`src/rtl/spare_row_pkg.sv`:
```
// Shared types and sizes for the spare-row allocator.
//   E_W      : width of one spare-row entry {blk, addr}
//   entry_t  : packed entry; blk sits in the upper bits, addr in the lower
//   state_t  : allocator FSM states
//   CNT_W    : per-entry hit counter width (SPARE_ROW_HITCNT_EN builds only)
package spare_row_pkg;

   localparam int N_SPARE_DEF = 4;
   localparam int ADDR_W      = 10;
   localparam int BLK_W       = 2;
   localparam int E_W         = BLK_W + ADDR_W;
   localparam int CNT_W       = 4;

   typedef struct packed {
      logic [BLK_W-1:0]  blk;
      logic [ADDR_W-1:0] addr;
   } entry_t;

   typedef enum logic [1:0] {
      IDLE  = 2'd0,
      CHECK = 2'd1,
      ALLOC = 2'd2,
      FULL  = 2'd3
   } state_t;

endpackage

```
`src/rtl/spare_free_pick.sv`:
```
// Lowest-free spare picker (purely combinational).
//   rlss     in  : entry valid bits
//   free_idx out : lowest index whose rlss bit is clear (0 when none is free)
//   all_full out : every entry is valid
module spare_free_pick
   import spare_row_pkg::*;
#(
   parameter int N     = N_SPARE_DEF,
   parameter int IDX_W = 2
) (
   input  logic [N-1:0]     rlss,
   output logic [IDX_W-1:0] free_idx,
   output logic             all_full
);

   // Scan from the top down so the lowest free index is the last one written.
   always_comb begin
      free_idx = '0;
      for (int i = N - 1; i >= 0; i--) begin
         if (!rlss[i]) free_idx = IDX_W'(i);
      end
   end

   assign all_full = &rlss;

endmodule

```
`src/rtl/spare_row_alloc.sv`:
```
// Spare-row allocator: writer side of the BIRA spare-row register set.
// Faulty rows arrive over a valid/ready handshake, are matched against the
// allocated entries and, on a miss, take the lowest free spare.
//
// Ports:
//   clk, rst_n  : clock (rising edge), asynchronous active-low reset
//   clr         : synchronous clear, overrides everything else
//   flt_valid/flt_ready/flt_row : fault handshake, flt_row = {block, addr}
//   rrx         : entry i at [i*E_W +: E_W]
//   rlss        : bit i = entry i valid
//   used_cnt    : number of valid entries
//   hit         : pulse, checked fault matched a valid entry
//   alloc_done  : pulse, entry being written this cycle
//   overflow    : sticky, a fault missed with no spare left
//   hit_cnt     : per-entry saturating hit counters (only with
//                 SPARE_ROW_HITCNT_EN defined)
//
// Build option: `define SPARE_ROW_HITCNT_EN to add the hit counters.
module spare_row_alloc
   import spare_row_pkg::*;
#(
   parameter int N_SPARE = N_SPARE_DEF
) (
   input  logic                   clk,
   input  logic                   rst_n,
   input  logic                   clr,
   input  logic                   flt_valid,
   output logic                   flt_ready,
   input  logic [E_W-1:0]         flt_row,
   output logic [N_SPARE*E_W-1:0] rrx,
   output logic [N_SPARE-1:0]     rlss,
   output logic [2:0]             used_cnt,
   output logic                   hit,
   output logic                   alloc_done,
   output logic                   overflow
`ifdef SPARE_ROW_HITCNT_EN
   ,
   output logic [N_SPARE*CNT_W-1:0] hit_cnt
`endif
);

   localparam int IDX_W = (N_SPARE > 1) ? $clog2(N_SPARE) : 1;

   state_t                   state, state_nx;
   entry_t                   flt_q;
   entry_t [N_SPARE-1:0]     ent;
   logic   [N_SPARE-1:0]     vld;
   logic   [2:0]             used;
   logic                     ovf;
   logic                     full_chk;
   logic   [N_SPARE-1:0]     match_vec;
   logic                     any_match;
   logic                     take;
   logic   [IDX_W-1:0]       free_idx;
   logic                     all_full;

   spare_free_pick #(
      .N     (N_SPARE),
      .IDX_W (IDX_W)
   ) u_pick (
      .rlss     (vld),
      .free_idx (free_idx),
      .all_full (all_full)
   );

   // Full E_W compare: block bits take part, so equal addr in another block misses.
   always_comb begin
      for (int i = 0; i < N_SPARE; i++) begin
         match_vec[i] = vld[i] && (ent[i] == flt_q);
      end
   end

   assign any_match = |match_vec;
   assign take      = flt_valid && flt_ready;

   always_comb begin
      state_nx   = state;
      flt_ready  = 1'b0;
      hit        = 1'b0;
      alloc_done = 1'b0;
      case (state)
         IDLE: begin
            flt_ready = 1'b1;
            if (flt_valid) state_nx = CHECK;
         end
         CHECK: begin
            if (any_match) begin
               hit      = 1'b1;
               state_nx = IDLE;
            end else if (all_full) begin
               state_nx = FULL;
            end else begin
               state_nx = ALLOC;
            end
         end
         ALLOC: begin
            alloc_done = 1'b1;
            state_nx   = IDLE;
         end
         FULL: begin
            // Faults keep flowing while full; only the match result is reported.
            flt_ready = 1'b1;
            hit       = full_chk && any_match;
         end
         default: state_nx = IDLE;
      endcase
      if (clr) begin
         state_nx   = IDLE;
         flt_ready  = 1'b0;
         hit        = 1'b0;
         alloc_done = 1'b0;
      end
   end

   always_ff @(posedge clk or negedge rst_n) begin
      if (!rst_n) begin
         state    <= IDLE;
         flt_q    <= '0;
         ent      <= '0;
         vld      <= '0;
         used     <= '0;
         ovf      <= 1'b0;
         full_chk <= 1'b0;
      end else if (clr) begin
         state    <= IDLE;
         flt_q    <= '0;
         ent      <= '0;
         vld      <= '0;
         used     <= '0;
         ovf      <= 1'b0;
         full_chk <= 1'b0;
      end else begin
         state <= state_nx;
         if (take) flt_q <= flt_row;
         // A fault accepted in FULL is checked in the following cycle.
         full_chk <= (state == FULL) && take;
         if (state == CHECK && !any_match && all_full) ovf <= 1'b1;
         if (state == ALLOC) begin
            ent[free_idx] <= flt_q;
            vld[free_idx] <= 1'b1;
            used          <= used + 3'd1;
         end
      end
   end

   assign rrx      = ent;
   assign rlss     = vld;
   assign used_cnt = used;
   assign overflow = ovf;

`ifdef SPARE_ROW_HITCNT_EN
   logic [N_SPARE-1:0][CNT_W-1:0] cnt;

   always_ff @(posedge clk or negedge rst_n) begin
      if (!rst_n) begin
         cnt <= '0;
      end else if (clr) begin
         cnt <= '0;
      end else if (state == ALLOC) begin
         cnt[free_idx] <= CNT_W'(1);
      end else if (hit) begin
         for (int i = 0; i < N_SPARE; i++) begin
            if (match_vec[i] && (cnt[i] != {CNT_W{1'b1}})) cnt[i] <= cnt[i] + CNT_W'(1);
         end
      end
   end

   assign hit_cnt = cnt;
`endif

endmodule

```
`config.mk`:
```
export PLATFORM = asap7
export DESIGN_NAME = spare_row_alloc
export DESIGN_NICKNAME = d
export VERILOG_FILES = /design/src/rtl/spare_row_pkg.sv /design/src/rtl/spare_free_pick.sv /design/src/rtl/spare_row_alloc.sv
export SDC_FILE = /design/constraint.sdc
export NUM_CORES = 1
export LEC_CHECK = 0
export ABC_CLOCK_PERIOD_IN_PS = 211
export BUFFER_PORTS_ARGS = -buffer_cell BUFx2_ASAP7_75t_R
export CORE_ASPECT_RATIO = 1.75
export CORE_UTILIZATION = 52
export CORNER = BC
export CTS_CLUSTER_DIAMETER = 25
export DETAILED_ROUTE_END_ITERATION = 16
export GPL_TIMING_DRIVEN = 0
export PLACE_DENSITY = 0.81
export RECOVER_POWER = 25
export SLEW_MARGIN = 20
export SYNTH_ARGS = -nofsm -noshare
export SYNTH_HDL_FRONTEND = slang
export SYNTH_HIERARCHICAL = 1
export SYNTH_MINIMUM_KEEP_SIZE = 0
export SYNTH_SLANG_ARGS = --single-unit
export TNS_END_PERCENT = 20
```
`constraint.sdc`:
```
# times in ps, capacitances in fF
create_clock -name clk -period 211 [get_ports clk]
set_clock_uncertainty 15 [all_clocks]
set_input_delay 31.65 -clock clk [delete_from_list [all_inputs] [get_ports clk]]
set_output_delay 31.65 -clock clk [all_outputs]
set_load 0.5 [all_outputs]
```
==> flow_summary_export.csv, run 1 <==
group,metric,value,unit
power_and_ir_drop,peakVddDrop,3.48,mV
synthesis,ys_ff_latch,71,
clock_tree,clk_root_buffer_cell,"BUFx4",
drt,avgViaCountPerCell,6.55,
finish,area.growth.synth_to_final,32.9,%
timing,slew_viol_final,0,
clock_tree,cts_buffer_depth,2,
worst_setup_path,path_delay_family,"flip-flops",
synthesis,synth_cell_types,34,
synthesis,synth.most_common_cell,"DFFASRHQNx1",
outcome,violations,"setup timing",
power_and_ir_drop,power.density,12000,mW/mm^2
synthesis,synthCells,395,
synthesis,synth_seq_area_share,0.466,
floorplanning,dieHeight,15.9,um
worst_setup_path,worstSetupEndpointType,"output port",
timing,tightest_slew,103,ps
drt,num_vias,4591,
worst_setup_path,critPathBufInv,2,
drt,wl,1.47,mm
finish,drive_gt1_frac,0.487,
timing,rsz0062_at_grt,"true",
worst_setup_path,max_stage_delay,60,ps
drt,wl_per_cell,2.09,um
worst_setup_path,path_cells,"BUFx3, XNOR2x2, AND4x1, AND4x1, AOI22x1, OA211x2, NOR2x1, BUFx3",
timing,hold_slack,1.37,ps
timing,relSlewSlack,0.677,
synthesis,yosys-top-cells-area,"DFFASRHQNx1, OA211x2, NAND2x1",
global_routing,grt_max_degree,72,
synthesis,avgSynthCellArea,0.146,um^2
floorplanning,die_area,159,um^2
global_routing,overflow,0,
power_and_ir_drop,power.total,0.921,mW
floorplanning,die_x,9.97,um
timing,fin_ws,-93.5,ps
worst_setup_path,worstPathArrival,258,ps
finish,nNetsFinal,613,
synthesis,synth-main-ff-cell,"DFFASRHQNx1",
floorplanning,core,109,um^2
global_routing,first_global_vias,4260,
placed_design,gp_congestion,0.620,
finish,final_util,0.702,
synthesis,async_reset_ff_frac,1.00,
floorplanning,start_util,0.528,
synthesis,synth_commonest_cells,"DFFASRHQNx1, INVx1, OA211x2",
global_routing,grt_usage,0.110,
finish,fill_cells,527,
worst_setup_path,cp-start-kind,"flop",
finish,diodes,0,
outcome,status,"finished, violations left",
timing,setup_viol,45,
min_path,min_path_type,"primary input to flop",
timing,timing.fmax,3280,MHz
drt,drtPass1Iterations,4,
worst_setup_path,path_max_fanout,5,
run,cap_violations,0,
clock_tree,cts_tree,"built",
timing,period_needed,304,ps
clock_tree,clkTransAtPathRegs,16,ps
clock_tree,cts_htree_levels,3,
finish,fin_cells,701,
placed_design,place.detailed.hpwl,1.02,mm
drt,ant_nets,0,
synthesis,yosys_warnings,33,
drt,drt_iter0_drc,107,
clock_tree,clkLatencyLatePin,47,ps
timing,fin_crit_sh,1.44,
worst_setup_path,slowest_stage,"DFFASRHQNx1",
timing,hold_viol,0,
global_routing,grt_pass1_wl,2.14,mm
synthesis,syn_area,57.8,um^2
floorplanning,rows,51,
clock_tree,cts_inserted_buffers,9,
synthesis,yosysTopAreaCell,"DFFASRHQNx1",
clock_tree,cts_num_sinks,71,
power_and_ir_drop,leakage,45.8,nW
placed_design,io_buffers,73,
drt,post-route-drc-count,0,
worst_setup_path,worstSetupPathType,"flop to output port",
synthesis,yosys.area.top_type_share,0.466,
worst_setup_path,crit_required,164,ps
placed_design,dp.cells,640,
floorplanning,io_pins,75,
==> metal layers <==
layer / wire length, um / vias up / track usage
M7: 0 / - / 0
M6: 0 / 0 / 0
M5: 79 / 0 / 0.0425
M4: 151 / 71 / 0.0285
M3: 826 / 356 / 0.260
M2: 410 / 2537 / 0.198
M1: - / 1627 / -
==> metrics by stage <==
stage | setup WS (ps) | instance area, um^2 | TNS (ps)
finish | -93.5 | 76.8 | -389
floorplan | -16.8 | 61.1 | -56.6
global placement | -49.8 | 69.4 | -559
global route | -99.7 | 76.8 | -552
detailed placement | -49.5 | 69.4 | -667
CTS | -92.6 | 74.5 | -323
==> worst paths after layout <==
check,start,end,slack [ps],cells past startpoint
min in group asynchronous,rst_n,rrx[35],2,4
setup / recovery,flt_q[5],hit,-93,8
hold reg to reg,overflow,overflow,34,2
setup reg to reg,flt_q[5],state[0],-39,8
max in group asynchronous,rst_n,rrx[40],93,5
hold / removal,flt_row[9],flt_q[9],1,3
==> area by class of cell <==
cell class	count	area, um^2	share of cell area
Multi-Input combinational cell	225	25.6	0.333
Inverter	69	3.22	0.0420
Clock inverter	1	0.0729	0.000950
Sequential cell	71	26.9	0.351
Timing Repair Buffer	122	9.91	0.129
Buffer	28	3.65	0.0475
Clock buffer	12	1.34	0.0175
Tie cell	71	3.11	0.0405
Tap cell	102	2.97	0.0387
==> flip-flops by register name (all words and copies together) (netlist names) <==
| register | count |
|---|---|
| flt_q | 12 |
| full_chk | 1 |
| overflow | 1 |
| rlss | 4 |
| rrx | 48 |
| state | 2 |
| used_cnt | 3 |
==> where the power goes <==
part,total (mW),switching (mW),internal [mW]
registers,0.331,0.0166,0.314
logic,0.267,0.127,0.140
clock network,0.323,0.170,0.153
==> placed cells by master (no fill, tap or decap), types with 6 or more instances in the layout <==
| cell | count |
|---|---|
| BUFx2 | 105 |
| DFFASRHQNx1 | 71 |
| TIEHIx1 | 71 |
| OA211x2 | 63 |
| INVx1 | 58 |
| NAND2x1 | 58 |
| BUFx3 | 21 |
| XNOR2x2 | 21 |
| BUFx6f | 20 |
| XOR2x2 | 16 |
| AO21x1 | 10 |
| INVx2 | 9 |
| BUFx4 | 9 |
| AND3x1 | 8 |
| OR3x1 | 6 |
==> cell families after synthesis <==
kind of cell | after synthesis | share of synthesized area
buf+inv | 98 | 0.0946
simple gates | 96 | 0.151
compound gates | 90 | 0.179
flops | 71 | 0.466
xor+xnor | 39 | 0.109
other cells | 1 | 0.000757
==> worst min-delay path, delay by kind of cell <==
kind            cells  cell delay [ps]
compound gates      1               21
buf+inv             2               23
==> what timing repair did <==
item,4_1_cts,5_1_grt
hold endpoints to repair,14,37
gates resized for setup,32,16
pin swaps,11,14
setup endpoints to repair,64,66
gates cloned,0,2
setup buffers,14,9
hold buffers,20,3
No activity file was read; power rests on OpenSTA's default activity.
==> run 2, diff against run 1 <==
ABC_AREA = 1   (was not set)
PLACE_DENSITY = 0.8   (was 0.81)
==> flow_summary_export.csv, run 2 <==
group,metric,value,unit
timing,relSlewSlack,0.724,
worst_setup_path,reg2reg_depth,10,
floorplanning,core,114,um^2
finish,area.growth.synth_to_final,28.8,%
finish,drive_gt1_frac,0.339,
synthesis,synth_cell_types,33,
timing,hold_viol,0,
worst_setup_path,crit_required,164,ps
drt,drtPass1Iterations,4,
power_and_ir_drop,leakage,41.9,nW
outcome,violations,"setup timing",
worst_setup_path,path_max_fanout,7,
timing,tightest_slew,88.4,ps
synthesis,synthCells,413,
placed_design,io_buffers,74,
clock_tree,clkTransAtPathRegs,17,ps
synthesis,yosys-top-cells-area,"DFFASRHQNx1, AO22x1, NOR2x1",
timing,period_needed,272,ps
clock_tree,cts_tree,"built",
drt,wl_per_cell,2.05,um
power_and_ir_drop,power.total,0.958,mW
min_path,min_path_type,"primary input to flop",
drt,ant_nets,0,
drt,wl_m3,842,um
synthesis,syn_area,60.4,um^2
global_routing,grt_usage,0.112,
drt,num_vias,4540,
floorplanning,start_util,0.531,
worst_setup_path,cp-start-kind,"flop",
floorplanning,dieHeight,16.3,um
finish,nNetsFinal,624,
drt,wl,1.47,mm
finish,final_util,0.684,
clock_tree,clkLatencyLatePin,47,ps
placed_design,gp_congestion,0.560,
power_and_ir_drop,peakVddDrop,3.94,mV
power_and_ir_drop,power.density,12300,mW/mm^2
drt,avgViaCountPerCell,6.33,
global_routing,grt_max_degree,72,
drt,wl_m4,159,um
timing,hold_slack,2.13,ps
synthesis,avgSynthCellArea,0.146,um^2
outcome,status,"finished, violations left",
global_routing,grt_pass1_wl,2.22,mm
synthesis,yosysTopAreaCell,"DFFASRHQNx1",
synthesis,yosys.area.top_type_share,0.446,
run,cap_violations,0,
drt,drt_iter0_drc,68,
clock_tree,cts_inserted_buffers,9,
synthesis,synth_seq_area_share,0.446,
finish,final_area,77.8,um^2
min_path,hold_path_depth,4,
floorplanning,rows,52,
placed_design,placed_area,71.9,um^2
timing,fin_crit_sh,1.29,
synthesis,synth.most_common_cell,"DFFASRHQNx1",
worst_setup_path,worstPathArrival,226,ps
synthesis,synth-main-ff-cell,"DFFASRHQNx1",
clock_tree,cts_htree_levels,3,
global_routing,overflow,0,
timing,fin_ws,-61.3,ps
placed_design,place.detailed.hpwl,1.08,mm
synthesis,async_reset_ff_frac,1.00,
finish,diodes,0,
worst_setup_path,worstSetupEndpointType,"output port",
synthesis,yosys_warnings,33,
finish,final_cell_mix,"BUFx2, DFFASRHQNx1, TIEHIx1, INVx1, NOR2x1",
floorplanning,die_area,165,um^2
finish,mostFrequentLayoutCell,"BUFx2",
finish,fill_cells,601,
clock_tree,clk_root_buffer_cell,"BUFx4",
drt,post-route-drc-count,0,
timing,setup_viol,4,
finish,largest_reg_flops,48,
timing,slew_viol_final,0,
timing,timing.fmax,3670,MHz
clock_tree,cts_num_sinks,71,
floorplanning,io_pins,75,
clock_tree,cts_buffer_depth,2,
synthesis,ys_ff_latch,71,
floorplanning,die_x,10.1,um
drt,wl_m2,404,um
global_routing,first_global_vias,4409,
synthesis,synth_commonest_cells,"DFFASRHQNx1, INVx1, NOR2x1",
worst_setup_path,worstSetupPathType,"flop to output port",
timing,rsz0062_at_grt,"true",
-- run 2: cell types whose count changed after synthesis, sizes merged, moves of 11 or more --
cell and delta:
OA211 -63, NOR2 +55, AO22 +45, NAND2 -32, AND3 +13, INV +11
-- run 2: layout make-up --
cell class / count / area, um^2 / share of cell area
Buffer: 24 / 2.74 / 0.0352
Clock buffer: 12 / 1.56 / 0.0200
Clock inverter: 4 / 0.306 / 0.00393
Inverter: 80 / 3.83 / 0.0493
Multi-Input combinational cell: 237 / 27.3 / 0.351
Sequential cell: 71 / 26.9 / 0.346
Tap cell: 104 / 3.03 / 0.0390
Tie cell: 71 / 3.11 / 0.0399
Timing Repair Buffer: 114 / 9.05 / 0.116
-- run 2: cells by family after synthesis --
| family | synth area share |
|---|---|
| AO/OA/AOI/OAI | 0.155 |
| XOR/XNOR | 0.0920 |
| buffers and inverters | 0.104 |
| flip-flops | 0.446 |
| other | 0.000724 |
| AND/OR/NAND/NOR | 0.203 |
-- run 2: critical path: stages, from the launching register on --
cell         delay, ps
DFFASRHQNx1         43
BUFx6f              19
XNOR2x1             17
NAND2x1             12
NOR3x1              11
NAND2x1             16
NOR2x2              10
AO21x1              17
OA21x2              17
BUFx3               12
-- run 2: path summary, 6_finish.rpt --
check,start,to,slack (ps)
max,flt_q[2],hit,-61
min,flt_row[6],flt_q[6],2
max reg2reg,flt_q[1],state[0],-8
min reg2reg,overflow,overflow,24
max in group asynchronous,rst_n,flt_q[8],98
min in group asynchronous,rst_n,flt_q[4],8
-- run 2: layer usage --
layer  vias up  part of all wire  track usage
M1        1598                 -            -
M2        2501              0.27        0.216
M3         365              0.57        0.257
M4          76              0.11       0.0272
M5           0             0.044       0.0382
M6           0                 0            0
M7           -                 0            0
-- run 2: where the power goes --
group | switching (mW) | internal, mW
Clock | 0.187 | 0.197
Sequential | 0.00948 | 0.299
Combinational | 0.148 | 0.118
-- run 2: stage by stage --
| step | TNS (ps) | worst slack (ps) | instances |
|---|---|---|---|
| after floorplan | 0 | 4.84 | 483 |
| after CTS | -71.4 | -57.9 | 709 |
| final | -83.0 | -61.3 | 717 |
| after global placement | -136 | -17.2 | 661 |
| after detailed placement | -234 | -20.9 | 661 |
| after global routing | -149 | -66.2 | 717 |
-- run 2: repair_timing --
action,in CTS,in global routing
hold buffers,15,3
hold endpoints to repair,15,13
setup buffers,17,3
setup endpoints to repair,47,40
pin swaps,11,2
gates resized for setup,9,9
==> run 3, diff against run 2 <==
CTS_BUF_LIST = BUFx16f_ASAP7_75t_R   (was not set)
==> flow_summary_export.csv, run 3 (synthesized netlist as in run 2, its figures left out) <==
group,metric,value,unit
power_and_ir_drop,peakVddDrop,6.70,mV
drt,drtPass1Iterations,3,
placed_design,gp_congestion,0.560,
finish,fill_cells,583,
drt,wl_m4,160,um
worst_setup_path,worstSetupEndpointType,"output port",
placed_design,place.detailed.hpwl,1.08,mm
timing,fin_crit_sh,1.24,
clock_tree,clkTransAtPathRegs,9,ps
drt,wl,1.48,mm
finish,final_area,78.7,um^2
drt,wl_m3,832,um
global_routing,grt_usage,0.111,
timing,setup_viol,18,
drt,ant_nets,0,
drt,post-route-drc-count,0,
global_routing,grt_pass1_wl,2.19,mm
timing,relSlewSlack,0.641,
power_and_ir_drop,leakage,43.2,nW
timing,tightest_slew,115,ps
finish,largest_reg_flops,48,
floorplanning,core,114,um^2
drt,num_vias,4448,
drt,wl_m2,406,um
timing,rsz0062_at_grt,"true",
finish,drive_gt1_frac,0.338,
finish,mostFrequentLayoutCell,"BUFx2",
clock_tree,cts_tree,"built",
clock_tree,clk_root_buffer_cell,"BUFx16f",
floorplanning,rows,52,
drt,avgViaCountPerCell,6.32,
global_routing,overflow,0,
timing,fin_ws,-49.7,ps
outcome,status,"finished, violations left",
floorplanning,die_area,165,um^2
worst_setup_path,crit_required,164,ps
floorplanning,io_pins,75,
run,cap_violations,0,
power_and_ir_drop,power.density,15300,mW/mm^2
clock_tree,cts_buffer_depth,2,
clock_tree,cts_num_sinks,71,
timing,slew_viol_final,0,
placed_design,io_buffers,74,
finish,regArea,26.9,um^2
finish,nNetsFinal,611,
worst_setup_path,worstPathArrival,214,ps
global_routing,grt_max_degree,72,
floorplanning,die_x,10.1,um
drt,drt_iter0_drc,69,
min_path,min_path_type,"primary input to asynchronous set/reset pin",
finish,final_cell_mix,"BUFx2, DFFASRHQNx1, TIEHIx1, INVx1, NOR2x1",
drt,routed.top_layer,"M5",
worst_setup_path,cp-start-kind,"flop",
timing,period_needed,261,ps
worst_setup_path,path_max_fanout,7,
timing,finalSetupTns,-136,ps
outcome,violations,"setup timing",
placed_design,placed_area,71.9,um^2
clock_tree,cts_htree_levels,3,
clock_tree,cts_inserted_buffers,9,
finish,area.growth.synth_to_final,30.2,%
worst_setup_path,worstSetupPathType,"flop to output port",
floorplanning,dieHeight,16.3,um
timing,hold_viol,0,
floorplanning,start_util,0.531,
drt,wl_per_cell,2.10,um
timing,timing.fmax,3840,MHz
finish,diodes,0,
finish,multi_input_comb_area,27.5,um^2
clock_tree,clkLatencyLatePin,38,ps
global_routing,first_global_vias,4323,
## run 3: cell types whose count changed in the layout (fill, tap and decap cells not counted), sizes merged
cell | before | now
INV | 84 | 87
BUF | 150 | 134
## run 3: cell type report
cell class | instances | share of cell area
Buffer | 24 | 0.0363
Clock buffer | 9 | 0.0367
Clock inverter | 7 | 0.00612
Inverter | 80 | 0.0489
Multi-Input combinational cell | 237 | 0.350
Sequential cell | 71 | 0.342
Tap cell | 104 | 0.0386
Tie cell | 71 | 0.0395
Timing Repair Buffer | 101 | 0.102
## run 3: path summary, 6_finish.rpt
kind | start | to | slack (ps) | cells after the start
max reg2reg | flt_q[1] | state[0] | -9 | 10
min in group clk | flt_row[6] | flt_q[6] | 2 | 3
min reg2reg | overflow | overflow | 24 | 1
min | rst_n | flt_q[5] | 0.6 | 3
max in group asynchronous | rst_n | flt_q[10] | 86 | 4
max | flt_q[2] | hit | -50 | 9
## run 3: worst max-delay path: stages (launching register included)
cell and delay (ps):
DFFASRHQNx1 42, BUFx6f 19, XNOR2x1 17, NAND2x1 13, NOR3x1 11, NAND2x1 16, NOR2x2 10, AO21x1 17
OA21x2 17, BUFx3 12
## run 3: timing repair
| item | CTS | global route |
|---|---|---|
| endpoints found under the hold margin | 2 | 6 |
| gates cloned | 0 | 1 |
| gates resized for setup | 11 | 22 |
| setup buffers | 9 | 11 |
| pin swaps | 13 | 9 |
| hold buffers | 2 | 2 |
| setup endpoints to repair | 46 | 49 |
## run 3: report_power, final
group | switching, mW | internal, mW
combinational | 0.145 | 0.111
clock | 0.233 | 0.400
sequential | 0.0119 | 0.303
total | 0.389 | 0.814
## run 3: metal layers
layer | vias up | track usage
M6 | 0 | 0
M2 | 2426 | 0.213
M3 | 358 | 0.251
M7 | - | 0
M1 | 1573 | -
M5 | 0 | 0.0467
M4 | 91 | 0.0255
## run 3: per-stage QoR
stage	worst slack [ps]	power [mW]	instances	hold slack (ps)	util
2_1_floorplan	4.84	0.492	483	-0.253	-
3_3_place_gp	-17.2	0.538	661	23.2	0.632
3_5_place_dp	-20.9	0.540	661	23.8	0.632
4_1_cts	-47.3	1.18	688	0.244	0.672
5_1_grt	-55.8	1.23	704	0.0529	0.692
6_report	-49.7	1.20	704	0.571	0.692
